[src/rtl/fma16_postnorm.sv]
// fma16_postnorm: multi-cycle normalize/round/pack stage of the fp16 FMA.
// Takes the raw sum magnitude/exponent/sign from the add stage, finds the
// leading one, aligns, rounds per RoundMode and packs a binary16 result
// with {Overflow, Underflow, Inexact} flags. Single-entry, valid/ready on
// both sides; one operation walks IDLE -> LZC -> SHIFT -> ROUND -> DONE.
module fma16_postnorm (
  input  logic        clk,
  input  logic        reset,
  input  logic        InValid,
  output logic        InReady,
  input  logic [35:0] Sm,
  input  logic [6:0]  Se,
  input  logic        Ss,
  input  logic        Sticky,
  input  logic [1:0]  RoundMode,
  output logic        OutValid,
  input  logic        OutReady,
  output logic [15:0] Result,
  output logic [2:0]  Flags
);

  localparam logic [1:0] RM_RZ  = 2'b00;
  localparam logic [1:0] RM_RNE = 2'b01;
  localparam logic [1:0] RM_RM  = 2'b10;
  localparam logic [1:0] RM_RP  = 2'b11;

  typedef enum logic [2:0] {
    S_IDLE,
    S_LZC,
    S_SHIFT,
    S_ROUND,
    S_DONE
  } state_t;

  // Index of the most significant set bit; 0 when the vector is all zero
  // (the zero case is flagged separately).
  function automatic logic [5:0] lead_one(input logic [35:0] v);
    logic [5:0] idx;
    idx = '0;
    for (int i = 0; i < 36; i++) begin
      if (v[i]) idx = 6'(i);
    end
    return idx;
  endfunction

  // Round-up decision from guard/round/sticky and the fraction LSB.
  function automatic logic round_up(input logic [1:0] rm, input logic sgn,
                                    input logic lsb, input logic g,
                                    input logic r, input logic st);
    logic inx;
    logic up;
    inx = g | r | st;
    case (rm)
      RM_RZ:   up = 1'b0;
      RM_RNE:  up = g & (r | st | lsb);
      RM_RM:   up = sgn & inx;
      default: up = ~sgn & inx;
    endcase
    return up;
  endfunction

  // Saturation value on overflow: infinity when the rounding direction
  // points away from zero for this sign, otherwise the largest finite.
  function automatic logic [15:0] overflow_value(input logic [1:0] rm,
                                                 input logic sgn);
    logic to_inf;
    to_inf = (rm == RM_RNE) | ((rm == RM_RP) & ~sgn) | ((rm == RM_RM) & sgn);
    return to_inf ? {sgn, 15'h7C00} : {sgn, 15'h7BFF};
  endfunction

  state_t state_q, state_d;
  logic   accept;

  // Captured operand
  logic        [35:0] sm_q;
  logic signed [6:0]  se_q;
  logic               ss_q;
  logic               sticky_q;
  logic        [1:0]  rm_q;

  // LZC stage results
  logic        [5:0]  p_q, p_d;
  logic               z_q, z_d;
  logic signed [7:0]  e_q, e_d;

  // SHIFT stage results (N[35] is the implicit one and is not kept)
  logic        [34:0] n_q, n_d;
  logic        [4:0]  exp_q, exp_d;
  logic               tiny_q, tiny_d;
  logic               ovf_q, ovf_d;
  logic               xst_q, xst_d;

  // Packed output
  logic [15:0] result_q, result_d;
  logic [2:0]  flags_q, flags_d;

  assign InReady  = (state_q == S_IDLE);
  assign OutValid = (state_q == S_DONE);
  assign Result   = result_q;
  assign Flags    = flags_q;
  assign accept   = (state_q == S_IDLE) & InValid;

  // Next-state logic for the operation sequencer.
  always_comb begin
    state_d = state_q;
    case (state_q)
      S_IDLE:  if (InValid) state_d = S_LZC;
      S_LZC:   state_d = S_SHIFT;
      S_SHIFT: state_d = S_ROUND;
      S_ROUND: state_d = S_DONE;
      S_DONE:  if (OutReady) state_d = S_IDLE;
      default: state_d = S_IDLE;
    endcase
  end

  // State register; reset discards any operation in flight.
  always_ff @(posedge clk) begin
    if (reset) state_q <= S_IDLE;
    else       state_q <= state_d;
  end

  // ---- Stage 0: operand capture on accept ----
  // Operand registers load only on an accepted transfer.
  always_ff @(posedge clk) begin
    if (accept) begin
      sm_q     <= Sm;
      se_q     <= $signed(Se);
      ss_q     <= Ss;
      sticky_q <= Sticky;
      rm_q     <= RoundMode;
    end
  end

  // ---- Stage 1: leading-one position and unbiased-to-result exponent ----
  // E = Se + p - 22 in 8-bit signed arithmetic.
  always_comb begin
    logic signed [7:0] se_ext;
    se_ext = {se_q[6], se_q};
    p_d    = lead_one(sm_q);
    z_d    = ~|sm_q;
    e_d    = se_ext + $signed({2'b00, p_d}) - 8'sd22;
  end

  // LZC results are captured while in LZC.
  always_ff @(posedge clk) begin
    if (state_q == S_LZC) begin
      p_q <= p_d;
      z_q <= z_d;
      e_q <= e_d;
    end
  end

  // ---- Stage 2: alignment ----
  // Normal results put the leading one at bit 35; tiny results align to
  // the subnormal grid (shift 12+Se), or drop entirely into sticky when
  // that shift would be negative.
  always_comb begin
    logic signed [7:0] ts;
    ts     = {se_q[6], se_q} + 8'sd12;
    n_d    = '0;
    exp_d  = '0;
    tiny_d = 1'b0;
    xst_d  = 1'b0;
    ovf_d  = (e_q >= 8'sd31);
    if (e_q > 8'sd0) begin
      n_d   = 35'(sm_q << (6'd35 - p_q));
      exp_d = e_q[4:0];
    end else if (ts < 8'sd0) begin
      tiny_d = 1'b1;
      xst_d  = |sm_q;
    end else begin
      tiny_d = 1'b1;
      n_d    = 35'(sm_q << ts[5:0]);
    end
  end

  // Aligned significand and exponent field are captured while in SHIFT.
  always_ff @(posedge clk) begin
    if (state_q == S_SHIFT) begin
      n_q    <= n_d;
      exp_q  <= exp_d;
      tiny_q <= tiny_d;
      ovf_q  <= ovf_d;
      xst_q  <= xst_d;
    end
  end

  // ---- Stage 3: round, detect exceptions, pack ----
  // A fraction carry ripples into the exponent field by plain addition,
  // which covers both 1.11..1 -> 2.0 and max-subnormal -> min-normal.
  always_comb begin
    logic [9:0]  frac;
    logic        g, r, st, inx, up, ovf_any, unf;
    logic [14:0] packed_v;
    frac     = n_q[34:25];
    g        = n_q[24];
    r        = n_q[23];
    st       = (|n_q[22:0]) | sticky_q | xst_q;
    inx      = g | r | st;
    up       = round_up(rm_q, ss_q, frac[0], g, r, st);
    packed_v = {exp_q, frac} + {14'd0, up};
    ovf_any  = ovf_q | (packed_v[14:10] == 5'h1F);
    unf      = tiny_q & inx;
    result_d = {ss_q, packed_v};
    flags_d  = {1'b0, unf, inx};
    if (z_q & ~sticky_q) begin
      result_d = (rm_q == RM_RM) ? 16'h8000 : 16'h0000;
      flags_d  = 3'b000;
    end else if (ovf_any) begin
      result_d = overflow_value(rm_q, ss_q);
      flags_d  = 3'b101;
    end
  end

  // Output registers change only on the edge entering DONE.
  always_ff @(posedge clk) begin
    if (reset) begin
      result_q <= 16'h0000;
      flags_q  <= 3'b000;
    end else if (state_q == S_ROUND) begin
      result_q <= result_d;
      flags_q  <= flags_d;
    end
  end

endmodule

[config.mk]
export PLATFORM = asap7
export DESIGN_NAME = fma16_postnorm
export DESIGN_NICKNAME = d
export VERILOG_FILES = /design/src/rtl/fma16_postnorm.sv
export SDC_FILE = /design/constraint.sdc
export NUM_CORES = 1
export LEC_CHECK = 0
export BUFFER_PORTS_ARGS = -buffer_cell BUFx2_ASAP7_75t_R
export CAP_MARGIN = 20
export CORE_MARGIN = 0.5
export CORE_UTILIZATION = 35
export CORNER = TC
export DETAILED_ROUTE_END_ITERATION = 6
export GPL_ROUTABILITY_DRIVEN = 0
export PLACE_DENSITY = 0.64
export SLEW_MARGIN = 20
export SYNTH_ARGS = -nofsm -noshare
export SYNTH_HDL_FRONTEND = slang
export SYNTH_SLANG_ARGS = --single-unit
[constraint.sdc]
# times in ps, capacitances in fF
create_clock -name clk -period 1326 [get_ports clk]
set_input_delay 66.3 -clock clk [delete_from_list [all_inputs] [get_ports clk]]
set_output_delay 66.3 -clock clk [all_outputs]
set_load 2 [all_outputs]
# Word-level counts from Yosys, hierarchy flattened
# Index checks and enable logic that the tools add are counted.
# classes
n_mux	48
shifts	2
magnitude_cmp	3
n_addsub	5
bitwise_logic	20
eq_ne	10
n_reduce_logical	7
# op_table
operator	n
2-to-1 mux 6 bit	34
left shift 36 x 6 -> 35 bit	2
2-to-1 mux 35 bit	2
OR reduction 36 bit	1
2-to-1 mux 16 bit	2
OR reduction 23 bit	1
adder 15 x 1 -> 15 bit	1
2-to-1 mux 15 bit	1
one-hot mux 3 bit (5 select lines)	1
2-to-1 mux 3 bit	4
2-to-1 mux 11 bit	1
OR 1 bit	9
adder 7 x 5 -> 8 bit, second input constant	1
adder 7 x 7 -> 8 bit	1
bitwise AND 1 bit	8
greater-or-equal comparator 8 x 6 -> 1 bit, second input constant	1
> comparator 8 x 1 -> 1 bit, second input constant	1
< comparator 8 x 1 -> 1 bit, second input constant	1
subtractor 8 x 6 -> 8 bit, second input constant	1
equality test 3 x 2 -> 1 bit, second input constant	2
subtractor 6 bit, first input constant	1
equality test 5 bit, second input constant	1
equality test 2 bit, second input constant	2
equality test 3 x 1 -> 1 bit, second input constant	1
other kinds (12)	15
# word_totals
input_bits	51
reg_bits	127
out_inout_bits	21
word_cells	111

# Longest topological paths before layout
# Gate-level depths: netlist of the first run.
# depth
ltp_word	37
mapped_depth	15
depth_no_buf	14

# Worst setup path before layout of the first run
# OpenSTA, ideal clock, no wires.
# synth_path
path_kind	reg2reg
start	reg sm_q[3]
end	reg e_q[7]
required_ps	1305.1
synth_period_minus_slack_ps	454.1
path_stages_with_launch	14
arrival_time_ps	433.2
setup_ps	20.9
path_buffers	0
path_slack_ps	871.9
path_cell_list	DFFHQNx1 -> AND2x2 -> OA211x2 -> OR5x1 -> AOI211x1 -> OR3x2 -> AO21x1 -> OR2x2 -> FAx1 -> AO32x1 -> MAJx2 -> AO21x1 -> OA211x2 -> AOI21x1
# synth_between
elab_chain_cells	35
# synth_rtl
element	line_no	rtl
start: declaration	75	logic [35:0] sm_q;
start signal: assignment	126	sm_q <= Sm;
2-to-1 mux 6 bit (33 in a row)	41	if (v[i]) idx = 6'(i);
adder 7 x 7 -> 8 bit	141	e_d = se_ext + $signed({2'b00, p_d}) - 8'sd22;
subtractor 8 x 6 -> 8 bit	141	
end signal: assignment	149	e_q <= e_d;
end: declaration	84	logic signed [7:0] e_q, e_d;
# Every way passes these cells.
# A chain may end at the register's enable or synchronous reset.

# Worst setup path after layout of the first run
# layout_path
start	reg p_q[0]
end	reg n_q[34]
# layout_between
elab_chain_cells	3
# layout_rtl
element	line_no	rtl
start: declaration	82	logic [5:0] p_q, p_d;
start signal: assignment	147	p_q <= p_d;
subtractor 6 bit	166	n_d = 35'(sm_q << (6'd35 - p_q));
left shift 36 x 6 -> 35 bit	166	
2-to-1 mux 35 bit	165	if (e_q > 8'sd0) begin
end signal: assignment	180	n_q <= n_d;
end: declaration	87	logic [34:0] n_q, n_d;
# Every way passes these cells.

==> results.json, run 1 <==
{
  "status": "complete, no violations",
  "clockBufferDepth": 2,
  "clock_sinks": 127,
  "cp-start-kind": "flop",
  "timing.fmax_mhz": 1920,
  "port_buffers": 71,
  "path_class": "flop to flop",
  "p_per_area_mw_per_mm2": 5760,
  "synth-async-reset-ratio": 0,
  "final_antenna_net_count": 0,
  "row_count": 78,
  "finalSetupTns_ps": 0,
  "register_area_um2": 37.1,
  "hold_viol": 0,
  "hold_path_class": "input pin to flop",
  "grt_usage": 0.0897,
  "routedWlPerCell_um": 2.31,
  "overflow": 0,
  "fp.dieArea_um2": 489,
  "required_ps": 1401,
  "path_max_fanout": 39,
  "vias": 12300,
  "p_leak_nw": 141,
  "whs_ps": 6.11,
  "ys_seq_elements": 127,
  "cts_root_buffer": "BUFx4",
  "ys.flop_type": "DFFHQNx1",
  "ys_seq_area_frac": 0.237,
  "diodes": 0,
  "cts_setup_buffers": 0,
  "multi_input_area_um2": 104,
  "insertion_delay_ps": 88,
  "finClkSkew_ps": 6.28,
  "tightest_slew_ps": 267,
  "peakVddDrop_v": 0.00150,
  "dieWidth_um": 22.1,
  "worst_ep_arrival_time_ps": 595,
  "drtPass1Iterations": 4,
  "area_growth_pct": 6.57,
  "max_cap_violations": 0,
  "cts_inserted_buffers": 17,
  "drtIter0Drc": 344,
  "coreArea_um2": 444,
  "hpwlAfterDp_um": 2850,
  "drcViolationCount": 0,
  "postSynthCellCount": 1391,
  "final_common_cell": "AO21x1",
  "post-route-min-period_ps": 520,
  "rsz0062_at_grt": "no",
  "avgSynthCellArea_um2": 0.112,
  "io_pins": 72,
  "slew_viol_final": 0,
  "cts_max_level": 4,
  "fill_cells": 2196,
  "wirelength_um": 3670,
  "cp-end-kind": "flop",
  "synth_area_um2": 156,
  "setup_viol": 0,
  "grt_pass1_vias": 10600,
  "nets": 1470,
  "drive_gt1_frac": 0.416,
  "yosys_warnings": 1,
  "vias_per_cell": 7.77,
  "grt_max_degree": 85,
  "finalCritPeriodShare": 0.392,
  "initial_core_util": 0.352,
  "synth_cell_types": 48,
  "final_cell_mix": "206 x AO21x1, 147 x OA21x2, 139 x NAND2x1",
  "clk_pin_slew_ps": 17,
  "syn_nets": 1443,
  "cts_resized": 0,
  "die_h_um": 22.1,
  "grt_pass1_wl_um": 5600,
  "slew_headroom": 0.164,
  "cts_tree": "built"
}
==> metal layers <==
layer / up-vias / wire length [um] / GRT usage
M2: 6679 / 1540 / 0.227
M3: 689 / 1730 / 0.173
M4: 68 / 339 / 0.0213
M1: 4896 / - / -
M7: - / 0 / 0
M6: 0 / 2 / 0
M5: 4 / 59 / 0.0159
==> worst max-delay path, cell delays in order (launching register included) <==
cell	delay [ps]
DFFHQNx1	50
BUFx3	47
INVx1	106
OA211x2	90
OR3x1	31
OA21x2	21
AND2x2	22
AO21x1	25
OA21x2	25
AO32x1	29
INVx1	9
OA211x2	26
AOI21x1	10
==> sequential cells by signal, indices dropped and copies added (netlist names), 5 cells and up <==
| register | flops |
|---|---|
| e_q | 8 |
| se_q | 7 |
| Result | 16 |
| n_q | 35 |
| p_q | 6 |
| sm_q | 36 |
| exp_q | 5 |
==> synth_stat cells (all sizes together) (3+ instances only) <==
cell type,count,area (um2)
AO21,208,18.2
OA21,147,15.0
NAND2,139,12.2
DFFHQN,127,37.0
BUF,121,9.99
AND2,106,9.27
INV,104,4.59
OA211,76,8.86
NOR2,74,6.59
OR2,44,3.88
AND3,34,2.99
OR3,29,2.57
AO221,24,3.50
AOI21,23,2.68
AND4,21,2.17
XNOR2,21,3.43
OAI21,14,1.63
AO222,13,2.27
XOR2,13,2.11
AO22,11,1.44
AO32,9,1.05
OR4,9,0.919
OR5,5,0.583
AOI211,4,0.700
MAJ,3,0.394
OAI22,3,0.437
==> cell families after synthesis <==
| kind of cell | Yosys count | share of synthesized area |
|---|---|---|
| DFF | 127 | 0.237 |
| buffers and inverters | 225 | 0.0935 |
| and+or+nand+nor | 464 | 0.266 |
| xor gates and xnor gates | 34 | 0.0355 |
| AOI/OAI and AO/OA | 537 | 0.364 |
| adders and majority gates | 4 | 0.00383 |
==> stage by stage <==
stage | cells | setup slack (ps) | instance area (um2) | utilization | power [mW]
detailed placement | 1507 | 824 | 157 | 0.353 | 0.820
finish | 1587 | 806 | 166 | 0.375 | 0.958
global placement | 1507 | 827 | 157 | 0.353 | 0.818
global route | 1587 | 796 | 166 | 0.375 | 0.989
floorplan | 1391 | 872 | 156 | - | 0.766
CTS | 1585 | 816 | 166 | 0.375 | 0.953
==> path summary, 6_finish.rpt <==
path         cells after the start  slack (ps)         end    from
max                             12         806     n_q[34]  p_q[0]
min                              2           6  Result[10]   reset
max reg2reg                     12         806     n_q[34]  p_q[0]
min reg2reg                      1          55       xst_q   xst_q
==> cell type report <==
cell class | instances | area share
clock buffer | 21 | 0.0272
sequential | 127 | 0.223
tap | 156 | 0.0274
multi-input combinational | 1039 | 0.628
timing repair buffer | 129 | 0.0578
inverter | 104 | 0.0276
clock inverter | 11 | 0.00921
==> power breakdown <==
part,switching (mW),internal [mW]
sequential,0.0520,0.181
combinational,0.289,0.305
clock,0.0552,0.0766
==> repair_timing <==
item,CTS,global route
setup endpoints to repair,0,0
hold endpoints to repair,46,2
hold buffers,46,2
No activity file was read; power rests on OpenSTA's default activity.
==> inputs of run 2 (changes only) <==
--- a/config.mk
+++ b/config.mk
@@ -5,6 +5,7 @@
 export SDC_FILE = /design/constraint.sdc
 export NUM_CORES = 1
 export LEC_CHECK = 0
+export ABC_AREA = 1
 export BUFFER_PORTS_ARGS = -buffer_cell BUFx2_ASAP7_75t_R
 export CAP_MARGIN = 20
 export CORE_MARGIN = 0.5
@@ -12,7 +13,7 @@
 export CORNER = TC
 export DETAILED_ROUTE_END_ITERATION = 6
 export GPL_ROUTABILITY_DRIVEN = 0
-export PLACE_DENSITY = 0.64
+export PLACE_DENSITY = 0.66
 export SLEW_MARGIN = 20
 export SYNTH_ARGS = -nofsm -noshare
 export SYNTH_HDL_FRONTEND = slang
==> constraint.sdc (replaced) <==
# times in ps, capacitances in fF
create_clock -name clk -period 455 [get_ports clk]
set_input_delay 22.75 -clock clk [delete_from_list [all_inputs] [get_ports clk]]
set_output_delay 22.75 -clock clk [all_outputs]
set_load 2 [all_outputs]
==> results.json, run 2 <==
{
  "status": "complete, but fails checks",
  "violations": "setup timing",
  "drcViolationCount": 0,
  "yosys_warnings": 1,
  "io_pins": 72,
  "required_ps": 531,
  "path_cells": "AND2x2, OA211x2, OA211x2, OA211x2, OA211x2, OA211x2, OAI21x1, AO21x1, AOI21x1, XOR2x2, INVx2, NAND3x2, FAx1, AO21x1, AND2x2, AO21x1, AO21x1, OAI21x1",
  "max_cap_violations": 0,
  "insertion_delay_ps": 92,
  "yosys-top-cells-area": "DFFHQNx1 24%, AO21x1 16%, NOR2x1 8.5%, AND2x2 6.7%, INVx1 4.8%",
  "dieWidth_um": 22.1,
  "cp_num_buf_inv": 1,
  "cp-start-kind": "flop",
  "p_per_area_mw_per_mm2": 16500,
  "drtPass1Iterations": 4,
  "final_cell_mix": "291 x AO21x1, 220 x BUFx2, 168 x INVx1",
  "hpwlAfterDp_um": 2970,
  "finClkSkew_ps": 10.2,
  "slew_viol_final": 0,
  "setup_viol": 22,
  "cpLargestDelayFamily": "compound AO/OA/AOI/OAI gates",
  "dp_slack_ps": -53.6,
  "vias": 13200,
  "post-route-min-period_ps": 500,
  "finalCritPeriodShare": 1.10,
  "fp.dieArea_um2": 487,
  "die_h_um": 22.1,
  "final_common_cell": "AO21x1",
  "cp-end-kind": "flop",
  "syn_nets": 1493,
  "tightest_slew_ps": 195,
  "drive_gt1_frac": 0.369,
  "overflow": 0,
  "nets": 1762,
  "yosys.cell_count.top_type": "AO21x1",
  "p_leak_nw": 164,
  "clk_pin_slew_ps": 20,
  "path_class": "flop to flop",
  "postSynthCellCount": 1441,
  "synth_top_area_frac": 0.238,
  "setup_ws_ps": -44.6,
  "largest_reg_flops": 36,
  "port_buffers": 71,
  "yosysTopAreaCell": "DFFHQNx1",
  "avgSynthCellArea_um2": 0.108,
  "peakVddDrop_v": 0.00443,
  "wirelength_um": 3740,
  "ys_seq_elements": 127,
  "hold_path_class": "input pin to flop",
  "cts_tree": "built",
  "cts_inserted_buffers": 17,
  "synthTopCellsByCount": "291 x AO21x1, 171 x INVx1, 151 x NOR2x1",
  "routedWlPerCell_um": 1.99,
  "top_register": "sm_q",
  "vias_per_cell": 7.05,
  "cts_max_level": 4,
  "worst_ep_arrival_time_ps": 576,
  "grt_usage": 0.0943,
  "synth_cell_types": 38,
  "ys.flop_type": "DFFHQNx1",
  "rsz0062_at_grt": "yes",
  "clock_sinks": 127,
  "grt_max_degree": 49,
  "slowest_stage": "DFFHQNx1",
  "coreArea_um2": 437,
  "cts_root_buffer": "BUFx4",
  "max_stage_delay_ps": 53,
  "synth_area_um2": 156,
  "drtIter0Drc": 390,
  "grt_pass1_vias": 11900,
  "grt_pass1_wl_um": 5930,
  "total_power_mw": 3.10,
  "diodes": 0,
  "path_max_fanout": 3,
  "area_growth_pct": 21.0,
  "timing.fmax_mhz": 2000,
  "whs_ps": 5.06,
  "initial_core_util": 0.356,
  "synth-async-reset-ratio": 0,
  "final_antenna_net_count": 0,
  "ys_seq_area_frac": 0.238,
  "row_count": 77,
  "path_common_cell": "OA211x2",
  "clockBufferDepth": 2,
  "hold_viol": 0,
  "slew_headroom": 0.392,
  "post-route-util": 0.431,
  "fill_cells": 2198
}
## run 2: changes by cell type in the layout (fill, tap and decap cells not counted), sizes merged, moves of 48 or more
cell,before,now
NAND2,139,91
OA21,147,51
BUF,150,372
INV,113,179
OA211,76,15
AO21,208,291
NOR2,74,154
## run 2: per-layer routing
metal	routed length, um	track usage	part of all wire	vias up
M5	77	0.0182	0.021	3
M2	1500	0.231	0.40	7003
M4	350	0.0180	0.094	79
M6	5	0	0.0013	0
M7	0	0	0	-
M3	1800	0.190	0.48	754
M1	-	-	-	5389
## run 2: path summary, 6_finish.rpt
path / startpoint / end / slack (ps) / depth (start not counted)
worst max-delay path: sm_q[3] / e_q[7] / -45 / 18
worst min-delay path: reset / state_q[1] / 5 / 5
worst max register to register: sm_q[3] / e_q[7] / -45 / 18
worst min register to register: e_q[5] / e_q[5] / 55 / 1
## run 2: what timing repair did
| item | in CTS | in global routing |
|---|---|---|
| setup buffers | 12 | 8 |
| endpoints found under the hold margin | 66 | 12 |
| hold buffers | 137 | 12 |
| cloned | 1 | 0 |
| pin swaps | 32 | 23 |
| setup endpoints to repair | 21 | 25 |
| gates resized for setup | 12 | 4 |
## run 2: kinds of logic after synthesis
group | Yosys count | synth area share
adders and majority gates | 1 | 0.00131
and+or+nand+nor | 490 | 0.292
AOI/OAI and AO/OA | 520 | 0.341
DFF | 127 | 0.238
xor gates and xnor gates | 29 | 0.0299
buffers and inverters | 274 | 0.0978
## run 2: stage by stage
stage          TNS, ps  cell area [um2]  instances
2_1_floorplan     -788              156       1441
3_3_place_gp      -573              168       1678
3_5_place_dp      -771              168       1678
4_1_cts           -784              187       1860
5_1_grt          -1215              188       1877
6_report          -741              188       1877
## run 2: worst min-delay path: stages
cell and delay, ps:
BUFx2 13, BUFx2 15, BUFx2 19, INVx1 18, OA21x2 22
## run 2: area by class of cell
cell class                 count  area (um2)  share of cell area
inverter                     171        7.54              0.0401
sequential                   127        37.0               0.197
timing repair buffer         353        28.4               0.151
multi-input combinational   1040         104               0.552
clock buffer                  19        4.24              0.0225
clock inverter                13        2.61              0.0139
tap                          154        4.49              0.0239
## run 2: where the power goes
part,switching [mW],internal [mW],leakage (nW)
registers,0.0899,0.522,28.8
logic,1.10,0.988,126
clock network,0.173,0.220,8.55
total,1.37,1.73,164
==> inputs of run 3 (changes only) <==
--- a/config.mk
+++ b/config.mk
@@ -8,6 +8,7 @@
 export ABC_AREA = 1
 export BUFFER_PORTS_ARGS = -buffer_cell BUFx2_ASAP7_75t_R
 export CAP_MARGIN = 20
+export CORE_ASPECT_RATIO = 1.5
 export CORE_MARGIN = 0.5
 export CORE_UTILIZATION = 35
 export CORNER = TC
==> results.json, run 3 (same netlist as run 2, synthesis figures left out) <==
{
  "max_stage_delay_ps": 56,
  "clk_pin_slew_ps": 13,
  "cts_root_buffer": "BUFx8",
  "dieWidth_um": 18.2,
  "drive_gt1_frac": 0.352,
  "total_power_mw": 3.24,
  "grt_pass1_vias": 12100,
  "cts_inserted_buffers": 17,
  "final_common_cell": "AO21x1",
  "p_leak_nw": 163,
  "io_pins": 72,
  "hpwlAfterDp_um": 3090,
  "slowest_stage": "DFFHQNx1",
  "whs_ps": 4.17,
  "hold_path_class": "input pin to flop",
  "drtPass1Iterations": 4,
  "timing.fmax_mhz": 1990,
  "coreArea_um2": 439,
  "path_common_cell": "NAND2x2",
  "post-route-util": 0.429,
  "rsz0062_at_grt": "yes",
  "fp.dieArea_um2": 488,
  "area_growth_pct": 21.2,
  "finClkSkew_ps": 11.3,
  "stdcell_area_um2": 189,
  "tightest_slew_ps": 162,
  "path_max_fanout": 8,
  "grt_usage": 0.0945,
  "violations": "setup timing",
  "largest_reg_flops": 36,
  "diodes": 0,
  "status": "complete, but fails checks",
  "vias": 12900,
  "port_buffers": 71,
  "vias_per_cell": 6.89,
  "p_per_area_mw_per_mm2": 17200,
  "setup_ws_ps": -47.6,
  "final_antenna_net_count": 0,
  "cp-start-kind": "flop",
  "clockBufferDepth": 2,
  "initial_core_util": 0.354,
  "cp-end-kind": "flop",
  "dp_slack_ps": -52.1,
  "routedWlPerCell_um": 2.01,
  "clock_sinks": 127,
  "insertion_delay_ps": 84,
  "top_register": "sm_q",
  "final_cell_mix": "291 x AO21x1, 177 x BUFx2, 167 x INVx1",
  "cts_tree": "built",
  "grt_max_degree": 50,
  "hold_viol": 0,
  "max_cap_violations": 0,
  "placedInstanceArea_um2": 170,
  "required_ps": 515,
  "path_cells": "AND4x1, AND5x1, AND3x1, OR3x1, OAI21x1, NAND2x2, NOR2x2, NAND2x2, NOR2x2, AND3x2, NAND2x2, NOR3x2, NAND3x2, AND4x2, NOR2x2, BUFx12f, NAND2x2, NAND3x1, AOI21x1",
  "peakVddDrop_v": 0.00546,
  "row_count": 95,
  "wirelength_um": 3760,
  "cp_num_buf_inv": 1,
  "drtIter0Drc": 246,
  "post-route-min-period_ps": 503,
  "slew_viol_final": 0,
  "cpLargestDelayFamily": "simple AND/OR/NAND/NOR gates",
  "slew_headroom": 0.494,
  "die_h_um": 26.8,
  "drcViolationCount": 0,
  "path_class": "flop to flop",
  "setup_viol": 22,
  "cts_max_level": 4,
  "finalCritPeriodShare": 1.10,
  "nets": 1720,
  "overflow": 0,
  "worst_ep_arrival_time_ps": 562,
  "grt_pass1_wl_um": 5900
}
[run 3: final timing paths]
check / startpoint / endpoint / slack [ps] / cells after the start
worst min-delay path: RoundMode[0] / rm_q[0] / 4 / 4
worst max-delay path: n_q[6] / Result[5] / -48 / 19
worst max register to register: n_q[6] / Result[5] / -48 / 19
worst min register to register: e_q[5] / e_q[5] / 54 / 1
[run 3: stage by stage]
step                instances  setup TNS (ps)
global placement         1722            -575
finish                   1871            -789
global route             1871           -1257
floorplan                1441            -788
CTS                      1867            -821
detailed placement       1722            -761
[run 3: layout make-up]
class / instances / area, um2
Sequential cell: 127 / 37.0
Clock inverter: 10 / 2.48
Multi-Input combinational cell: 1040 / 104
Fill cell: 2211 / 251
Clock buffer: 22 / 6.94
Timing Repair Buffer: 311 / 25.4
Tap cell: 190 / 5.54
Inverter: 171 / 7.55
[run 3: tightest hold or removal path: cells and delay by family]
family	cells	cell delay [ps]
buffers and inverters	3	51
AOI/OAI and AO/OA	1	23
[run 3: what timing repair did]
item	4_1_cts	5_1_grt
gates resized for setup	7	3
hold buffers	105	1
pin swaps	13	4
endpoints found under the setup margin	22	25
cloned	0	0
endpoints found under the hold margin	66	1
setup buffers	8	3
[run 3: where the power goes]
group | switching [mW] | internal [mW] | total (mW)
registers | 0.0878 | 0.524 | 0.612
clock network | 0.185 | 0.344 | 0.529
logic | 1.11 | 0.986 | 2.10
total | 1.38 | 1.85 | 3.24
[run 3: metal layers]
metal	vias up	global-route usage	routed length, um
M7	-	0	0
M2	6909	0.183	1290
M5	0	0.0355	184
M1	5304	-	-
M4	112	0.0154	195
M6	0	0	0
M3	560	0.219	2090
